File: config.mk
export PLATFORM = asap7
export DESIGN_NAME = meduram_bist_agent
export DESIGN_NICKNAME = d
export VERILOG_FILES = /design/src/rtl/meduram_bist_agent.sv
export SDC_FILE = /design/constraint.sdc
export NUM_CORES = 1
export LEC_CHECK = 0
export BUFFER_PORTS_ARGS = -buffer_cell BUFx3_ASAP7_75t_R
export CELL_PAD_IN_SITES_DETAIL_PLACEMENT = 1
export CELL_PAD_IN_SITES_GLOBAL_PLACEMENT = 2
export CORE_MARGIN = 3
export CORE_UTILIZATION = 26
export CORNER = BC
export CTS_CLUSTER_DIAMETER = 8
export CTS_CLUSTER_SIZE = 24
export DETAILED_ROUTE_END_ITERATION = 6
export HOLD_SLACK_MARGIN = 5.0
export PLACE_DENSITY = 0.67
export SYNTH_ARGS = -nofsm -noshare
export SYNTH_HDL_FRONTEND = slang
export SYNTH_SLANG_ARGS = --single-unit
File: constraint.sdc
# times in ps, capacitances in fF
create_clock -name aclk -period 670 [get_ports aclk]
set_clock_uncertainty 15 [all_clocks]
set_input_delay 33.5 -clock aclk [delete_from_list [all_inputs] [get_ports aclk]]
set_output_delay 33.5 -clock aclk [all_outputs]
set_load 1 [all_outputs]
File: src/rtl/meduram_bist_agent.sv
// BIST / traffic agent for one write port and one read port of the multi-port RAM:
// fills a range with seed^addr, reads it back, counts mismatches. Optional: MEDURAM_AGENT_ERRLOG_EN.
module meduram_bist_agent #(
    parameter int ADDR_WIDTH = 8,
    parameter int RAM_DEPTH  = 2**ADDR_WIDTH,
    parameter int DATA_WIDTH = 32,
    parameter int RD_LATENCY = 1,
    parameter int ERR_WIDTH  = 16
) (
    input  logic                  aclk,
    input  logic                  aresetn,
    input  logic                  start,
    input  logic [DATA_WIDTH-1:0] seed,
    input  logic [ADDR_WIDTH-1:0] first_addr,
    input  logic [ADDR_WIDTH-1:0] last_addr,
    output logic                  busy,
    output logic                  done,
    output logic                  pass,
    output logic [ERR_WIDTH-1:0]  err_count,
    output logic [ADDR_WIDTH-1:0] err_addr,
    output logic [DATA_WIDTH-1:0] err_data,
    output logic                  wren,
    output logic [ADDR_WIDTH-1:0] wraddr,
    output logic [DATA_WIDTH-1:0] wrdata,
    output logic                  rden,
    output logic [ADDR_WIDTH-1:0] rdaddr,
    input  logic [DATA_WIDTH-1:0] rddata
);

    typedef enum logic [2:0] {S_IDLE, S_WRITE, S_READ, S_DRAIN, S_DONE} state_t;

    localparam logic [ADDR_WIDTH:0]   FULL_LEN = (ADDR_WIDTH+1)'(RAM_DEPTH);
    localparam logic [ADDR_WIDTH:0]   L_ONE    = 1;
    localparam logic [ADDR_WIDTH-1:0] A_ONE    = 1;
    localparam logic [ERR_WIDTH-1:0]  E_ONE    = 1;

    function automatic logic [DATA_WIDTH-1:0] pattern(input logic [DATA_WIDTH-1:0] s,
                                                      input logic [ADDR_WIDTH-1:0] a);
        return s ^ DATA_WIDTH'(a);
    endfunction

    state_t                state_q, state_d;
    logic [DATA_WIDTH-1:0] seed_q, seed_d;
    logic [ADDR_WIDTH-1:0] first_q, first_d;
    logic [ADDR_WIDTH:0]   len_m1_q, len_m1_d;
    logic [ADDR_WIDTH:0]   cnt_q, cnt_d;
    logic                  wren_q, wren_d, rden_q, rden_d;
    logic [ADDR_WIDTH-1:0] wraddr_q, wraddr_d, rdaddr_q, rdaddr_d;
    logic [DATA_WIDTH-1:0] wrdata_q, wrdata_d;
    logic                  busy_q, busy_d, done_q, done_d, pass_q, pass_d;
    logic [ERR_WIDTH-1:0]  err_count_q, err_count_d;

    logic [RD_LATENCY-1:0] pipe_vld_q;
    logic [DATA_WIDTH-1:0] pipe_data_q [RD_LATENCY];

    logic                  start_ok, mismatch;
    logic [ADDR_WIDTH:0]   len_raw, start_len_m1;

    assign start_ok = start && (state_q == S_IDLE || state_q == S_DONE);
    assign mismatch = pipe_vld_q[RD_LATENCY-1] && (pipe_data_q[RD_LATENCY-1] != rddata);
    // A zero-length modulo result means the whole RAM.
    assign len_raw      = {1'b0, ADDR_WIDTH'(last_addr - first_addr + A_ONE)};
    assign start_len_m1 = ((len_raw == '0) ? FULL_LEN : len_raw) - L_ONE;

    always_ff @(posedge aclk or negedge aresetn) begin
        if (!aresetn) state_q <= S_IDLE;
        else          state_q <= state_d;
    end

    always_comb begin
        state_d = state_q;
        case (state_q)
            S_IDLE, S_DONE: if (start_ok)      state_d = S_WRITE;
            S_WRITE:        if (cnt_q == '0)   state_d = S_READ;
            S_READ:         if (cnt_q == '0)   state_d = S_DRAIN;
            S_DRAIN:        if (~|pipe_vld_q)  state_d = S_DONE;
            default:                           state_d = S_IDLE;
        endcase
    end

    always_comb begin
        seed_d      = seed_q;
        first_d     = first_q;
        len_m1_d    = len_m1_q;
        cnt_d       = cnt_q;
        wren_d      = wren_q;
        wraddr_d    = wraddr_q;
        wrdata_d    = wrdata_q;
        rden_d      = rden_q;
        rdaddr_d    = rdaddr_q;
        busy_d      = busy_q;
        done_d      = done_q;
        pass_d      = pass_q;
        err_count_d = err_count_q;
        if (mismatch && err_count_q != '1)
            err_count_d = err_count_q + E_ONE;
        if (start_ok) begin
            seed_d      = seed;
            first_d     = first_addr;
            len_m1_d    = start_len_m1;
            cnt_d       = start_len_m1;
            wren_d      = 1'b1;
            wraddr_d    = first_addr;
            wrdata_d    = pattern(seed, first_addr);
            rden_d      = 1'b0;
            busy_d      = 1'b1;
            done_d      = 1'b0;
            pass_d      = 1'b0;
            err_count_d = '0;
        end else begin
            case (state_q)
                S_WRITE: begin
                    if (cnt_q == '0) begin
                        wren_d   = 1'b0;
                        rden_d   = 1'b1;
                        rdaddr_d = first_q;
                        cnt_d    = len_m1_q;
                    end else begin
                        wraddr_d = wraddr_q + A_ONE;
                        wrdata_d = pattern(seed_q, wraddr_q + A_ONE);
                        cnt_d    = cnt_q - L_ONE;
                    end
                end
                S_READ: begin
                    if (cnt_q == '0) begin
                        rden_d = 1'b0;
                    end else begin
                        rdaddr_d = rdaddr_q + A_ONE;
                        cnt_d    = cnt_q - L_ONE;
                    end
                end
                S_DRAIN: begin
                    if (~|pipe_vld_q) begin
                        busy_d = 1'b0;
                        done_d = 1'b1;
                        pass_d = (err_count_q == '0);
                    end
                end
                default: ;
            endcase
        end
    end

    always_ff @(posedge aclk or negedge aresetn) begin
        if (!aresetn) begin
            seed_q      <= '0;
            first_q     <= '0;
            len_m1_q    <= '0;
            cnt_q       <= '0;
            wren_q      <= 1'b0;
            wraddr_q    <= '0;
            wrdata_q    <= '0;
            rden_q      <= 1'b0;
            rdaddr_q    <= '0;
            busy_q      <= 1'b0;
            done_q      <= 1'b0;
            pass_q      <= 1'b0;
            err_count_q <= '0;
        end else begin
            seed_q      <= seed_d;
            first_q     <= first_d;
            len_m1_q    <= len_m1_d;
            cnt_q       <= cnt_d;
            wren_q      <= wren_d;
            wraddr_q    <= wraddr_d;
            wrdata_q    <= wrdata_d;
            rden_q      <= rden_d;
            rdaddr_q    <= rdaddr_d;
            busy_q      <= busy_d;
            done_q      <= done_d;
            pass_q      <= pass_d;
            err_count_q <= err_count_d;
        end
    end

    // Stage 0 loads on the edge the RAM samples rden/rdaddr, so the last stage lines up with rddata.
    always_ff @(posedge aclk or negedge aresetn) begin
        if (!aresetn) begin
            pipe_vld_q <= '0;
            for (int i = 0; i < RD_LATENCY; i++) pipe_data_q[i] <= '0;
        end else begin
            pipe_vld_q[0]  <= rden_q;
            pipe_data_q[0] <= pattern(seed_q, rdaddr_q);
            for (int i = 1; i < RD_LATENCY; i++) begin
                pipe_vld_q[i]  <= pipe_vld_q[i-1];
                pipe_data_q[i] <= pipe_data_q[i-1];
            end
        end
    end

`ifdef MEDURAM_AGENT_ERRLOG_EN
    logic [ADDR_WIDTH-1:0] pipe_addr_q [RD_LATENCY];
    logic [ADDR_WIDTH-1:0] err_addr_q;
    logic [DATA_WIDTH-1:0] err_data_q;

    always_ff @(posedge aclk or negedge aresetn) begin
        if (!aresetn) begin
            for (int i = 0; i < RD_LATENCY; i++) pipe_addr_q[i] <= '0;
            err_addr_q <= '0;
            err_data_q <= '0;
        end else begin
            pipe_addr_q[0] <= rdaddr_q;
            for (int i = 1; i < RD_LATENCY; i++) pipe_addr_q[i] <= pipe_addr_q[i-1];
            if (start_ok) begin
                err_addr_q <= '0;
                err_data_q <= '0;
            end else if (mismatch && err_count_q == '0) begin
                err_addr_q <= pipe_addr_q[RD_LATENCY-1];
                err_data_q <= rddata;
            end
        end
    end

    assign err_addr = err_addr_q;
    assign err_data = err_data_q;
`else
    assign err_addr = '0;
    assign err_data = '0;
`endif

    assign busy      = busy_q;
    assign done      = done_q;
    assign pass      = pass_q;
    assign err_count = err_count_q;
    assign wren      = wren_q;
    assign wraddr    = wraddr_q;
    assign wrdata    = wrdata_q;
    assign rden      = rden_q;
    assign rdaddr    = rdaddr_q;

endmodule

Word level (Yosys, flattened, before mapping)
Index checks and enable logic that the tools add are counted.
{"block": "totals", "out_inout_bits": 109, "reg_bits": 163}
{"block": "op_classes", "bitwise": 4, "addsub": 7, "eq_ne": 16, "mux": 36, "reduce_logical": 22}
{"operator": "32-bit 2-to-1 mux", "n": 3}
{"operator": "32-bit by 8-bit bitwise XOR with 32-bit output", "n": 3}
{"operator": "8-bit 2-to-1 mux", "n": 5}
{"operator": "9-bit 2-to-1 mux", "n": 4}
{"operator": "16-bit 2-to-1 mux", "n": 2}
{"operator": "32-bit != test", "n": 1}
{"operator": "8-bit by 1-bit adder with 8-bit output, second input constant", "n": 3}
{"operator": "9-bit zero test", "n": 2}
{"operator": "9-bit one-hot mux with 2 select lines", "n": 1}
{"operator": "9-bit by 1-bit subtractor with 9-bit output, second input constant", "n": 2}
{"operator": "16-bit by 1-bit adder with 16-bit output, second input constant", "n": 1}
{"operator": "16-bit zero test", "n": 1}
{"operator": "16-bit != test, second input constant", "n": 1}
{"operator": "8-bit one-hot mux with 2 select lines", "n": 1}
{"operator": "1-bit 2-to-1 mux", "n": 14}
{"operator": "3-bit 2-to-1 mux", "n": 4}
{"operator": "2-bit != test, second input constant", "n": 6}
{"operator": "3-bit one-hot mux with 4 select lines", "n": 1}
{"operator": "2-bit nonzero test", "n": 5}
{"operator": "3-bit != test, second input constant", "n": 3}
{"operator": "2-bit AND reduction", "n": 4}
{"operator": "4-bit AND reduction", "n": 2}
{"operator": "8-bit subtractor", "n": 1}
{"operator": "3-bit by 2-bit == test with 1-bit output, second input constant", "n": 2}
{"operator": "11 further kinds", "n": 13}

Longest topological paths before layout
Gate-level depths: netlist of run 1.
{"block": "depth", "ltp_word": 6, "depth_mapped": 10}

Least setup slack after synthesis of run 1
No wires, ideal clock.
{"block": "synth_timing", "path_type": "input to register", "startpoint": "input first_addr[1]", "endpoint": "register cnt_q[7]", "setup_slack_ps": 375.4, "path_buffers": 0, "arrival_ps": 264.8, "stages": 9, "path_cell_list": "XNOR2x2 -> OR3x1 -> FAx1 -> MAJx2 -> AO221x1 -> XOR2x2 -> OR4x1 -> XOR2x2 -> AO21x1"}
{"block": "synth_between", "elab_chain_cells": 6}
{"item": "from (decl)", "line": "14", "source": "input logic [ADDR_WIDTH-1:0] first_addr,"}
{"item": "8-bit subtractor (*)", "line": "62", "source": "assign len_raw = {1'b0, ADDR_WIDTH'(last_addr - first_addr + A_ONE)};"}
{"item": "8-bit by 1-bit adder with 8-bit output (*)", "line": "62"}
{"item": "9-bit zero test", "line": "63", "source": "assign start_len_m1 = ((len_raw == '0) ? FULL_LEN : len_raw) - L_ONE;"}
{"item": "9-bit 2-to-1 mux (*)", "line": "63"}
{"item": "9-bit by 1-bit subtractor with 9-bit output (*)", "line": "63"}
{"item": "9-bit 2-to-1 mux (*)", "line": "97", "source": "if (start_ok) begin"}
{"item": "to (signal assigned)", "line": "163", "source": "cnt_q <= cnt_d;"}
{"item": "to (decl)", "line": "46", "source": "logic [ADDR_WIDTH:0] cnt_q, cnt_d;"}
Mark *: on every way between the ends. The rest lies on a longest branch, timed or not.
A chain may end at the register's enable or synchronous reset.

Worst setup path after layout of run 1
{"block": "layout_timing", "startpoint": "register cnt_q[0]", "endpoint": "register wrdata_q[5] (netlist: wrdata[5])"}
{"block": "layout_between", "elab_chain_cells": 3}
{"item": "9-bit zero test", "line": "113", "source": "if (cnt_q == '0) begin"}
{"item": "2-bit != test (no source line)"}
{"item": "2-bit AND reduction (no source line)"}
{"item": "to (signal assigned)", "line": "166", "source": "wrdata_q <= wrdata_d;"}
{"item": "to (decl)", "line": "49", "source": "logic [DATA_WIDTH-1:0] wrdata_q, wrdata_d;"}
Every way passes these cells.

==> run summary, run 1 <==
WP buf/inv -> 0
Reg clk slew, reported paths -> 12 ps
share of layout cells above drive strength 1 -> 39.5%
CP Capture Type -> flip-flop
Cell Rows -> 81
diode count -> 0
Int Pwr -> 0.00146 W
P&R area growth vs syn -> 28.8%
Max stage delay cell, worst path -> NAND2x1
min Tclk post-route -> 424 ps
maxcap violations -> 0
vias in the first global route -> 8,689
DR WL/cell -> 2.48 um
Die H -> 28.2 um
Syn Area/Cell -> 0.146 sq um
H-tree level count -> 4
final worst setup slack -> 246 ps
Synth Cell Area -> 128 sq um
Nets -> 1,367
Synth Instances -> 872
CP required -> 699 ps
gpl congestion -> 0.535
Sink Count -> 162
final setup vio count -> 0
Clk Latency, worst-skew pair -> 61 ps
final core occ -> 34.0%
kind of cell adding the most delay to the critical path -> simple AND/OR/NAND/NOR gates
post-synthesis cell type count -> 38
total track usage -> 5.48%
DIE AREA -> 793 sq um
Setup WS pre-CTS -> 241 ps
Final Hold Violating Endpoints -> 0
ANT nets after route -> 0
switching share of power -> 33.9%
crit-path most repeated cell -> AND4x1
VDD IR-drop max -> 0.00464 V
Core Box Area -> 483 sq um
CTS tree -> built
critical path peak fanout -> 34
CP arrival -> 453 ps
number of I/O port buffers -> 151
largest net degree at the start of global routing -> 118
Post-CTS Setup Repair Bufs -> 0
RSZ-0062 raised after global routing -> no
clk buf depth -> 2
FFs w/ async S/R, synth -> 100%
clk root buf -> BUFx8
hpwl dp -> 2.73 mm
PwrDens -> 13,400 nW/um^2
Clock power frac -> 19.7%
Initial Util -> 26.4%
first-pass GRT wire length -> 5.34 mm
worst slew pin tran -> 206 ps
Max Clk Rate -> 2360 MHz
Tcrit/Tclk final -> 63.4%
Hold WC Path Type -> input port to flip-flop
Vias -> 9,053
Setup crit start kind -> flip-flop
GRT overflow -> 0
# DRC -> 0
Net Sw Power -> 0.000749 W
Slew Viols, Final -> 0
ys flop type -> DFFASRHQNx1
share of the yosys chip area belonging to registers -> 48.1%
Slew headroom -> 35.8%
synth warn -> 1
routed vias/inst -> 6.21
Setup TNS -> 0 ps
crit path cell chain -> AND4x1, AND3x2, AND4x1, OR2x2, NAND2x1, OA211x2, AOI21x1
P_leak -> 84.5 nW
critical path class -> flip-flop to flip-flop
top-level port count -> 192
Combinational Power Share -> 47.5%
total CTS buffers -> 17
status -> finished, final reports clean
die width -> 28.2 um
slowest stage delay, CP -> 85 ps
Seq pwr share -> 32.8%
Hold Slack -> 7.99 ps
DR pass1 iterations -> 4
FF+latch count, synth -> 162
1st-iter DRT viols -> 159
Post-Route WL -> 3.61 mm
power groups by stage:
stage,Clock [W],Sequential (W),Combinational [W]
floorplan,0,0.000704,0.000838
global placement,0,0.000733,0.00102
detailed placement,0,0.000734,0.00103
CTS,0.000444,0.000727,0.00106
global route,0.000455,0.000736,0.00111
finish,0.000435,0.000725,0.00105
placed cells by master (no fill, tap or decap), types with 2 or more instances in the layout:
cell type    count
BUFx12           2
TIELOx1         40
AOI211x1         3
FAx1             2
OR2x2           16
AOI21x1         10
INVx4            4
OR5x1            5
AND2x4           2
AND3x2           2
AND2x2          47
OR4x1           16
AO22x1           2
AO21x1         113
AO221x1          3
OAI22x1          3
AND5x1           3
OAI21x1         23
AOI22x1          3
AO32x1           2
INVx3            3
OA211x2         15
BUFx8            3
TIEHIx1        162
OA21x2          40
AND3x1          21
AND4x1           8
NAND2x1         24
BUFx16f         17
BUFx3          153
DFFASRHQNx1    162
XOR2x2          23
BUFx2          116
XNOR2x2         63
NOR2x1          23
OR3x1           33
INVx1          121
synth_stat cells, drive strengths merged, types with 16 or more instances:
master     number  share of area (%)
DFFASRHQN     162                 48
INV           121                4.1
AO21          113                7.7
BUF            76                4.5
XNOR2          63                7.9
AND2           49                3.4
OA21           40                3.2
OR3            34                2.3
NAND2          25                1.8
NOR2           24                1.7
AND3           23                1.6
OAI21          23                2.1
XOR2           23                2.9
OR2            16                1.1
OR4            16                1.3
worst register-to-register path, stage by stage, from the launching register on:
cell,delay (ps)
DFFASRHQNx1,56
AND4x1,33
AND3x2,27
AND4x1,44
OR2x2,64
NAND2x1,88
OA211x2,69
AOI21x1,11
cell families after synthesis:
| family | after synthesis | share of synthesized area [%] |
|---|---|---|
| AOI/OAI and AO/OA | 219 | 17.4 |
| buffers and inverters | 197 | 8.61 |
| adders and majority gates | 3 | 0.423 |
| and+or+nand+nor | 203 | 14.6 |
| other | 2 | 0.0685 |
| DFF | 162 | 48.1 |
| xor gates and xnor gates | 86 | 10.8 |
metrics by stage:
stage / power (W) / cell area [sq um] / std cells
floorplan: 0.00154 / 136 / 1072
global placement: 0.00176 / 149 / 1312
detailed placement: 0.00176 / 149 / 1312
CTS: 0.00223 / 164 / 1454
global route: 0.00230 / 164 / 1457
finish: 0.00221 / 164 / 1457
layer usage:
metal / wire, um / part of all wire (%) / global-route usage [%] / vias to the layer above
M1: - / - / - / 3430
M2: 1450 / 40 / 11.9 / 5118
M3: 1590 / 44 / 10.1 / 385
M4: 349 / 9.7 / 2.61 / 120
M5: 218 / 6.0 / 2.39 / 0
M6: 0 / 0 / 0 / 0
M7: 0 / 0 / 0 / -
path summary, 6_finish.rpt:
path	slack [ps]	cells after the start	to	start
worst max-delay path	246	7	wrdata[5]	cnt_q[0]
worst min-delay path	8	5	len_m1_q[1]	last_addr[1]
worst max register to register	246	7	wrdata[5]	cnt_q[0]
worst min register to register	15	1	pipe_data_q[23]	seed_q[23]
max in group asynchronous	538	7	rdaddr[0]	aresetn
min in group asynchronous	15	6	err_count[5]	aresetn
registers in the layout (all words and copies together) (netlist names), 8 cells and up:
register / flops
wrdata: 32
pipe_data_q: 32
rdaddr: 8
len_m1_q: 8
err_count: 16
seed_q: 32
cnt_q: 9
wraddr: 8
first_q: 8
cell type report:
type	count	area (sq um)
fill	2787	319
sequential	162	61.4
multi-input combinational	511	55.2
timing repair buffer	267	22.0
tie	202	8.84
clock buffer	25	6.42
inverter	121	5.29
tap	162	4.72
clock inverter	7	0.569
what timing repair did:
action / CTS / global route
endpoints found under the setup margin: 0 / 0
hold endpoints to repair: 122 / 39
resized for setup: 0 / 0
hold buffers: 110 / 2
No activity file was read; power rests on OpenSTA's default activity.
==> inputs of run 2 (changes only) <==
- PLACE_DENSITY: 0.67 -> 0.69
- clock period: 670 -> 350 ps (I/O delays scaled with it)
==> run 2 against run 1 <==
- sequential share of layout area shrank 1.3 points
- power up 97%
- fmax increased by 32%
- cell count increased by 5.3%
- clock power is 92% higher
- sequential power up 90%
- clock-buffer cell count fell by 2
- design area is 3.5% higher
- setup slack lost 220 ps
- via count increased by 4.5%
- sequential cell count unchanged
- highest routed layer unchanged
==> run summary, run 2 (synthesis results as in run 1) <==
Seq pwr share -> 31.7% (-1.1 points)
min-delay src -> start
Setup crit start -> cnt_q[1]
Die H -> 28.2 um (unchanged)
maxcap violations -> 0 (unchanged)
Clk Latency, worst-skew pair -> 61 ps (about the same)
Post-CTS Setup Repair Bufs -> 0 (unchanged)
1st-iter DRT viols -> 155 (-2.5%)
Sink Count -> 162 (unchanged)
final worst setup slack -> 29.3 ps (-216 ps)
gpl congestion -> 0.536 (+0.15%)
clk root buf -> BUFx8
DR WL/cell -> 2.44 um (-1.7%)
commonest non-fill, non-tap cell in the layout -> BUFx2
Slew headroom -> 38.7% (+3.0 points)
VDD IR-drop max -> 0.00786 V (+69%)
most frequent cells in the layout -> BUFx2, DFFASRHQNx1, TIEHIx1, BUFx3, INVx1
P&R area growth vs syn -> 33.3%
Max Clk Rate -> 3120 MHz (+32%)
Resized cells post-CTS -> 0 (unchanged)
GRT overflow -> 0 (unchanged)
status -> finished, final reports clean
total track usage -> 5.63% (+0.15 points)
critical path class -> flip-flop to flip-flop
Post-Route WL -> 3.74 mm (+3.5%)
first-pass GRT wire length -> 5.50 mm (+3.1%)
Combinational Power Share -> 49.1% (+1.6 points)
Hold WC Path Type -> input port to flip-flop
total power -> 0.00435 W (+97%)
Slew Viols, Final -> 0 (unchanged)
Worst R2R Setup Slack -> 29 ps (-216 ps)
vias in the first global route -> 8,988 (+3.4%)
DR pass1 iterations -> 4 (unchanged)
PwrDens -> 25,600 nW/um^2 (+91%)
number of I/O port buffers -> 151 (unchanged)
Setup WS pre-CTS -> 34.0 ps (-207 ps)
CP Capture Type -> flip-flop
routed vias/inst -> 6.17 (-0.73%)
Clock power frac -> 19.2% (-0.5 points)
CP arrival -> 360 ps (-93 ps)
Reg clk slew, reported paths -> 11 ps (-2 ps)
Hold Buf Count CTS -> 184 (+67%)
critical path peak fanout -> 18 (-47%)
RSZ-0062 raised after global routing -> no
Initial Util -> 26.4% (unchanged)
CP required -> 389 ps (-310 ps)
switching share of power -> 33.9% (about the same)
DIE AREA -> 793 sq um (unchanged)
CTS tree -> built
Int Pwr -> 0.00287 W (+97%)
ANT nets after route -> 0 (unchanged)
clk buf depth -> 2 (unchanged)
H-tree level count -> 4 (unchanged)
hpwl dp -> 2.78 mm (+2.0%)
Setup crit start kind -> flip-flop
# DRC -> 0 (unchanged)
Tcrit/Tclk final -> 91.6% (+28 points)
min Tclk post-route -> 321 ps (-104 ps)
Core Box Area -> 483 sq um (unchanged)
final setup vio count -> 0 (unchanged)
Final Hold Violating Endpoints -> 0 (unchanged)
worst slew pin tran -> 196 ps (-9.56 ps)
Net Sw Power -> 0.00148 W (+97%)
total CTS buffers -> 17 (unchanged)
Nets -> 1,446 (+5.8%)
top-level port count -> 192 (unchanged)
P_leak -> 88.4 nW (+4.6%)
die width -> 28.2 um (unchanged)
diode count -> 0 (unchanged)
Vias -> 9,462 (+4.5%)
Cell Rows -> 81 (unchanged)
share of layout cells above drive strength 1 -> 42.9% (+3.4 points)
Setup TNS -> 0 ps (unchanged)
largest net degree at the start of global routing -> 65 (-45%)
r2r startpoint -> cnt_q[1]
## run 2: final timing paths
check,end,depth (start not counted)
max,wrdata[26],7
min reg2reg,pipe_data_q[14],1
max in group asynchronous,wrdata[3],5
min,state_q[2],6
min in group asynchronous,pipe_data_q[3],6
max reg2reg,wrdata[26],7
## run 2: final cells by class
cell class / instances / area, sq um
Multi-Input combinational cell: 511 / 55.2
Clock inverter: 7 / 0.583
Clock buffer: 23 / 6.37
Tap cell: 162 / 4.72
Sequential cell: 162 / 61.4
Tie cell: 202 / 8.84
Fill cell: 2829 / 313
Inverter: 121 / 5.29
Timing Repair Buffer: 346 / 27.8
## run 2: worst max-delay path, stage by stage (launching register included)
cell	delay [ps]
DFFASRHQNx1	49
AND4x1	33
AND3x2	27
AND4x1	44
OR2x2	35
NAND2x1	38
BUFx3	35
OA21x2	26
## run 2: power groups by stage
| stage | Clock (W) | Sequential, W | Combinational [W] |
|---|---|---|---|
| floorplan | 0 | 0.00135 | 0.00160 |
| global placement | 0 | 0.00140 | 0.00199 |
| detailed placement | 0 | 0.00140 | 0.00199 |
| CTS | 0.000850 | 0.00138 | 0.00216 |
| global route | 0.000874 | 0.00140 | 0.00225 |
| finish | 0.000836 | 0.00138 | 0.00214 |
## run 2: metrics by stage
step / util (%) / std cells / cell area, sq um / hold WS (ps)
floorplan: - / 1072 / 136 / -14.4
global placement: 31.0 / 1320 / 150 / 17.6
detailed placement: 31.0 / 1320 / 150 / 17.9
CTS: 35.2 / 1534 / 170 / 5.88
global route: 35.2 / 1534 / 170 / 6.97
finish: 35.2 / 1534 / 170 / 6.54
## run 2: routing by layer
metal  vias to the layer above  wire [um]  GRT usage (%)
M7                           -          0              0
M2                        5294       1470           12.1
M4                         128        367           2.63
M3                         454       1670           10.5
M6                           0          0              0
M1                        3586          -              -
M5                           0        230           2.54
==> inputs of run 3 (changes only) <==
- CORE_UTILIZATION: 26 -> 34
- PLACE_DENSITY: 0.69 -> 0.84
==> run 3 against run 2 <==
- hold slack better by 2.2 ps
- global-route usage grew 1.1 points
- clock-buffer cell count decreased by 1
- largest cell class unchanged
- largest power group unchanged
==> run summary, run 3 (synthesis results as in run 1) <==
1st-iter DRT viols -> 175 (+13%)
Multi-input gate area -> 55.2 sq um (unchanged)
final setup vio count -> 0 (unchanged)
ANT nets after route -> 0 (unchanged)
Reg area -> 61.4 sq um (unchanged)
Core Box Area -> 365 sq um (-24%)
# DRC -> 0 (unchanged)
diode count -> 0 (unchanged)
die width -> 25.4 um (-9.9%)
largest net degree at the start of global routing -> 65 (unchanged)
Setup WS pre-CTS -> 44.5 ps (+10.5 ps)
most frequent cells in the layout -> BUFx2, DFFASRHQNx1, TIEHIx1, BUFx3, INVx1
Int Pwr -> 0.00267 W (-7.1%)
top-level port count -> 192 (unchanged)
worst slew pin tran -> 126 ps (-69.9 ps)
first-pass GRT wire length -> 5.38 mm (-2.2%)
Slew Viols, Final -> 0 (unchanged)
DR WL/cell -> 2.39 um (-2.0%)
Net Sw Power -> 0.00143 W (-3.0%)
Max Clk Rate -> 3230 MHz (+3.8%)
Seq pwr share -> 33.8% (+2.1 points)
wl on M2 -> 1.32 mm (-11%)
Hold WC Path Type -> input port to async pin
CP required -> 393 ps (+4 ps)
Sink Count -> 162 (unchanged)
RSZ-0062 raised after global routing -> no
PwrDens -> 24,500 nW/um^2 (-4.1%)
Max stage delay cell, worst path -> DFFASRHQNx1
maxcap violations -> 0 (unchanged)
CP arrival -> 352 ps (-8 ps)
DIE AREA -> 644 sq um (-19%)
share of layout cells above drive strength 1 -> 43.0% (+0.083 points)
Post-Route WL -> 3.62 mm (-3.2%)
final worst setup slack -> 40.8 ps (+11.6 ps)
Die H -> 25.4 um (-9.9%)
total power -> 0.00410 W (-5.7%)
Combinational Power Share -> 51.6% (+2.5 points)
switching share of power -> 34.9% (+0.98 points)
hpwl dp -> 2.67 mm (-4.0%)
Reg clk slew, reported paths -> 13 ps (+2 ps)
Clk Latency, worst-skew pair -> 65 ps (+4 ps)
Vias -> 9,594 (+1.4%)
crit path cell chain -> AND4x1, AND3x2, AND4x1, OR2x2, NAND2x1, BUFx3, OA21x2
P&R area growth vs syn -> 31.1%
vias in the first global route -> 9,249 (+2.9%)
Setup crit start kind -> flip-flop
clk buf depth -> 2 (unchanged)
status -> finished, final reports clean
slowest stage delay, CP -> 56 ps (+7 ps)
Post-CTS Setup Repair Bufs -> 0 (unchanged)
total track usage -> 6.69% (+1.1 points)
routed vias/inst -> 6.34 (+2.7%)
commonest non-fill, non-tap cell in the layout -> BUFx2
H-tree level count -> 4 (unchanged)
M4 wire length -> 376 um (+2.5%)
min Tclk post-route -> 309 ps (-11.6 ps)
Cell Rows -> 70 (-14%)
clk root buf -> BUFx4
DR pass1 iterations -> 4 (unchanged)
number of I/O port buffers -> 151 (unchanged)
Final Hold Violating Endpoints -> 0 (unchanged)
crit-path most repeated cell -> AND4x1
Nets -> 1,448 (+0.14%)
placed insts -> 1,297 (-1.7%)
CTS tree -> built
P_leak -> 86.0 nW (-2.8%)
M3 wire len -> 1.71 mm (+2.6%)
final cell count without fillers -> 1,514 (-1.3%)
Tcrit/Tclk final -> 88.3% (-3.3 points)
Clock power frac -> 14.7% (-4.5 points)
Setup TNS -> 0 ps (unchanged)
critical path peak fanout -> 24 (+6)
CP Capture Type -> flip-flop
VDD IR-drop max -> 0.00509 V (-35%)
Initial Util -> 34.9% (+8.5 points)
critical path class -> flip-flop to flip-flop
Fill cells -> 2,443 (-14%)
total CTS buffers -> 17 (unchanged)
gpl congestion -> 0.546 (+1.9%)
GRT overflow -> 0 (unchanged)
Slew headroom -> 60.6% (+22 points)
==> run 3: worst paths after layout <==
path                               startpoint         endpoint  slack (ps)  cells after the start
worst max-delay path                 cnt_q[0]       wrdata[12]          41                      7
worst min-delay path                  aresetn   pipe_data_q[3]           9                      6
worst max register to register       cnt_q[0]       wrdata[12]          41                      7
worst min register to register     seed_q[21]  pipe_data_q[21]          14                      1
max in group asynchronous             aresetn       first_q[7]         208                      7
min in group aclk               first_addr[2]       first_q[2]           9                      6
==> run 3: power by group through the flow <==
stage,sequential [W],combinational (W),clock [W]
floorplan,0.00135,0.00160,0
global placement,0.00140,0.00195,0
detailed placement,0.00140,0.00196,0
CTS,0.00139,0.00213,0.000609
global route,0.00140,0.00223,0.000630
finish,0.00138,0.00212,0.000602
==> run 3: stage by stage <==
step / util [%] / cell area, sq um / hold WS [ps]
final: 45.8 / 167 / 8.71
after global placement: 40.8 / 149 / 12.4
after CTS: 45.8 / 167 / 5.70
after floorplan: - / 136 / -14.4
after global routing: 45.8 / 167 / 7.75
after detailed placement: 40.8 / 149 / 12.6
==> run 3: cell type report <==
| type | instances | share of cell area [%] |
|---|---|---|
| Clock buffer | 22 | 2.41 |
| Inverter | 121 | 3.16 |
| Clock inverter | 8 | 0.401 |
| Tap cell | 140 | 2.44 |
| Timing Repair Buffer | 348 | 16.7 |
| Tie cell | 202 | 5.28 |
| Multi-Input combinational cell | 511 | 33.0 |
| Sequential cell | 162 | 36.7 |
==> run 3: what timing repair did <==
action | 4_1_cts | 5_1_grt
hold buffers | 187 | 0
setup endpoints to repair | 0 | 0
gates resized for setup | 0 | 0
hold endpoints to repair | 221 | 0
==> run 3: critical path, delay by kind of cell, from the launching register on <==
family / cells / cell delay [ps]
AND/OR/NAND/NOR: 5 / 153
flip-flops: 1 / 56
buffers and inverters: 1 / 30
AO/OA/AOI/OAI: 1 / 29
==> run 3: routing by layer <==
layer  track usage [%]  vias to the layer above
M7                   0                        -
M6                   0                        0
M5                2.55                        2
M4                2.67                      147
M3                13.2                      514
M2                14.3                     5341
M1                   -                     3590
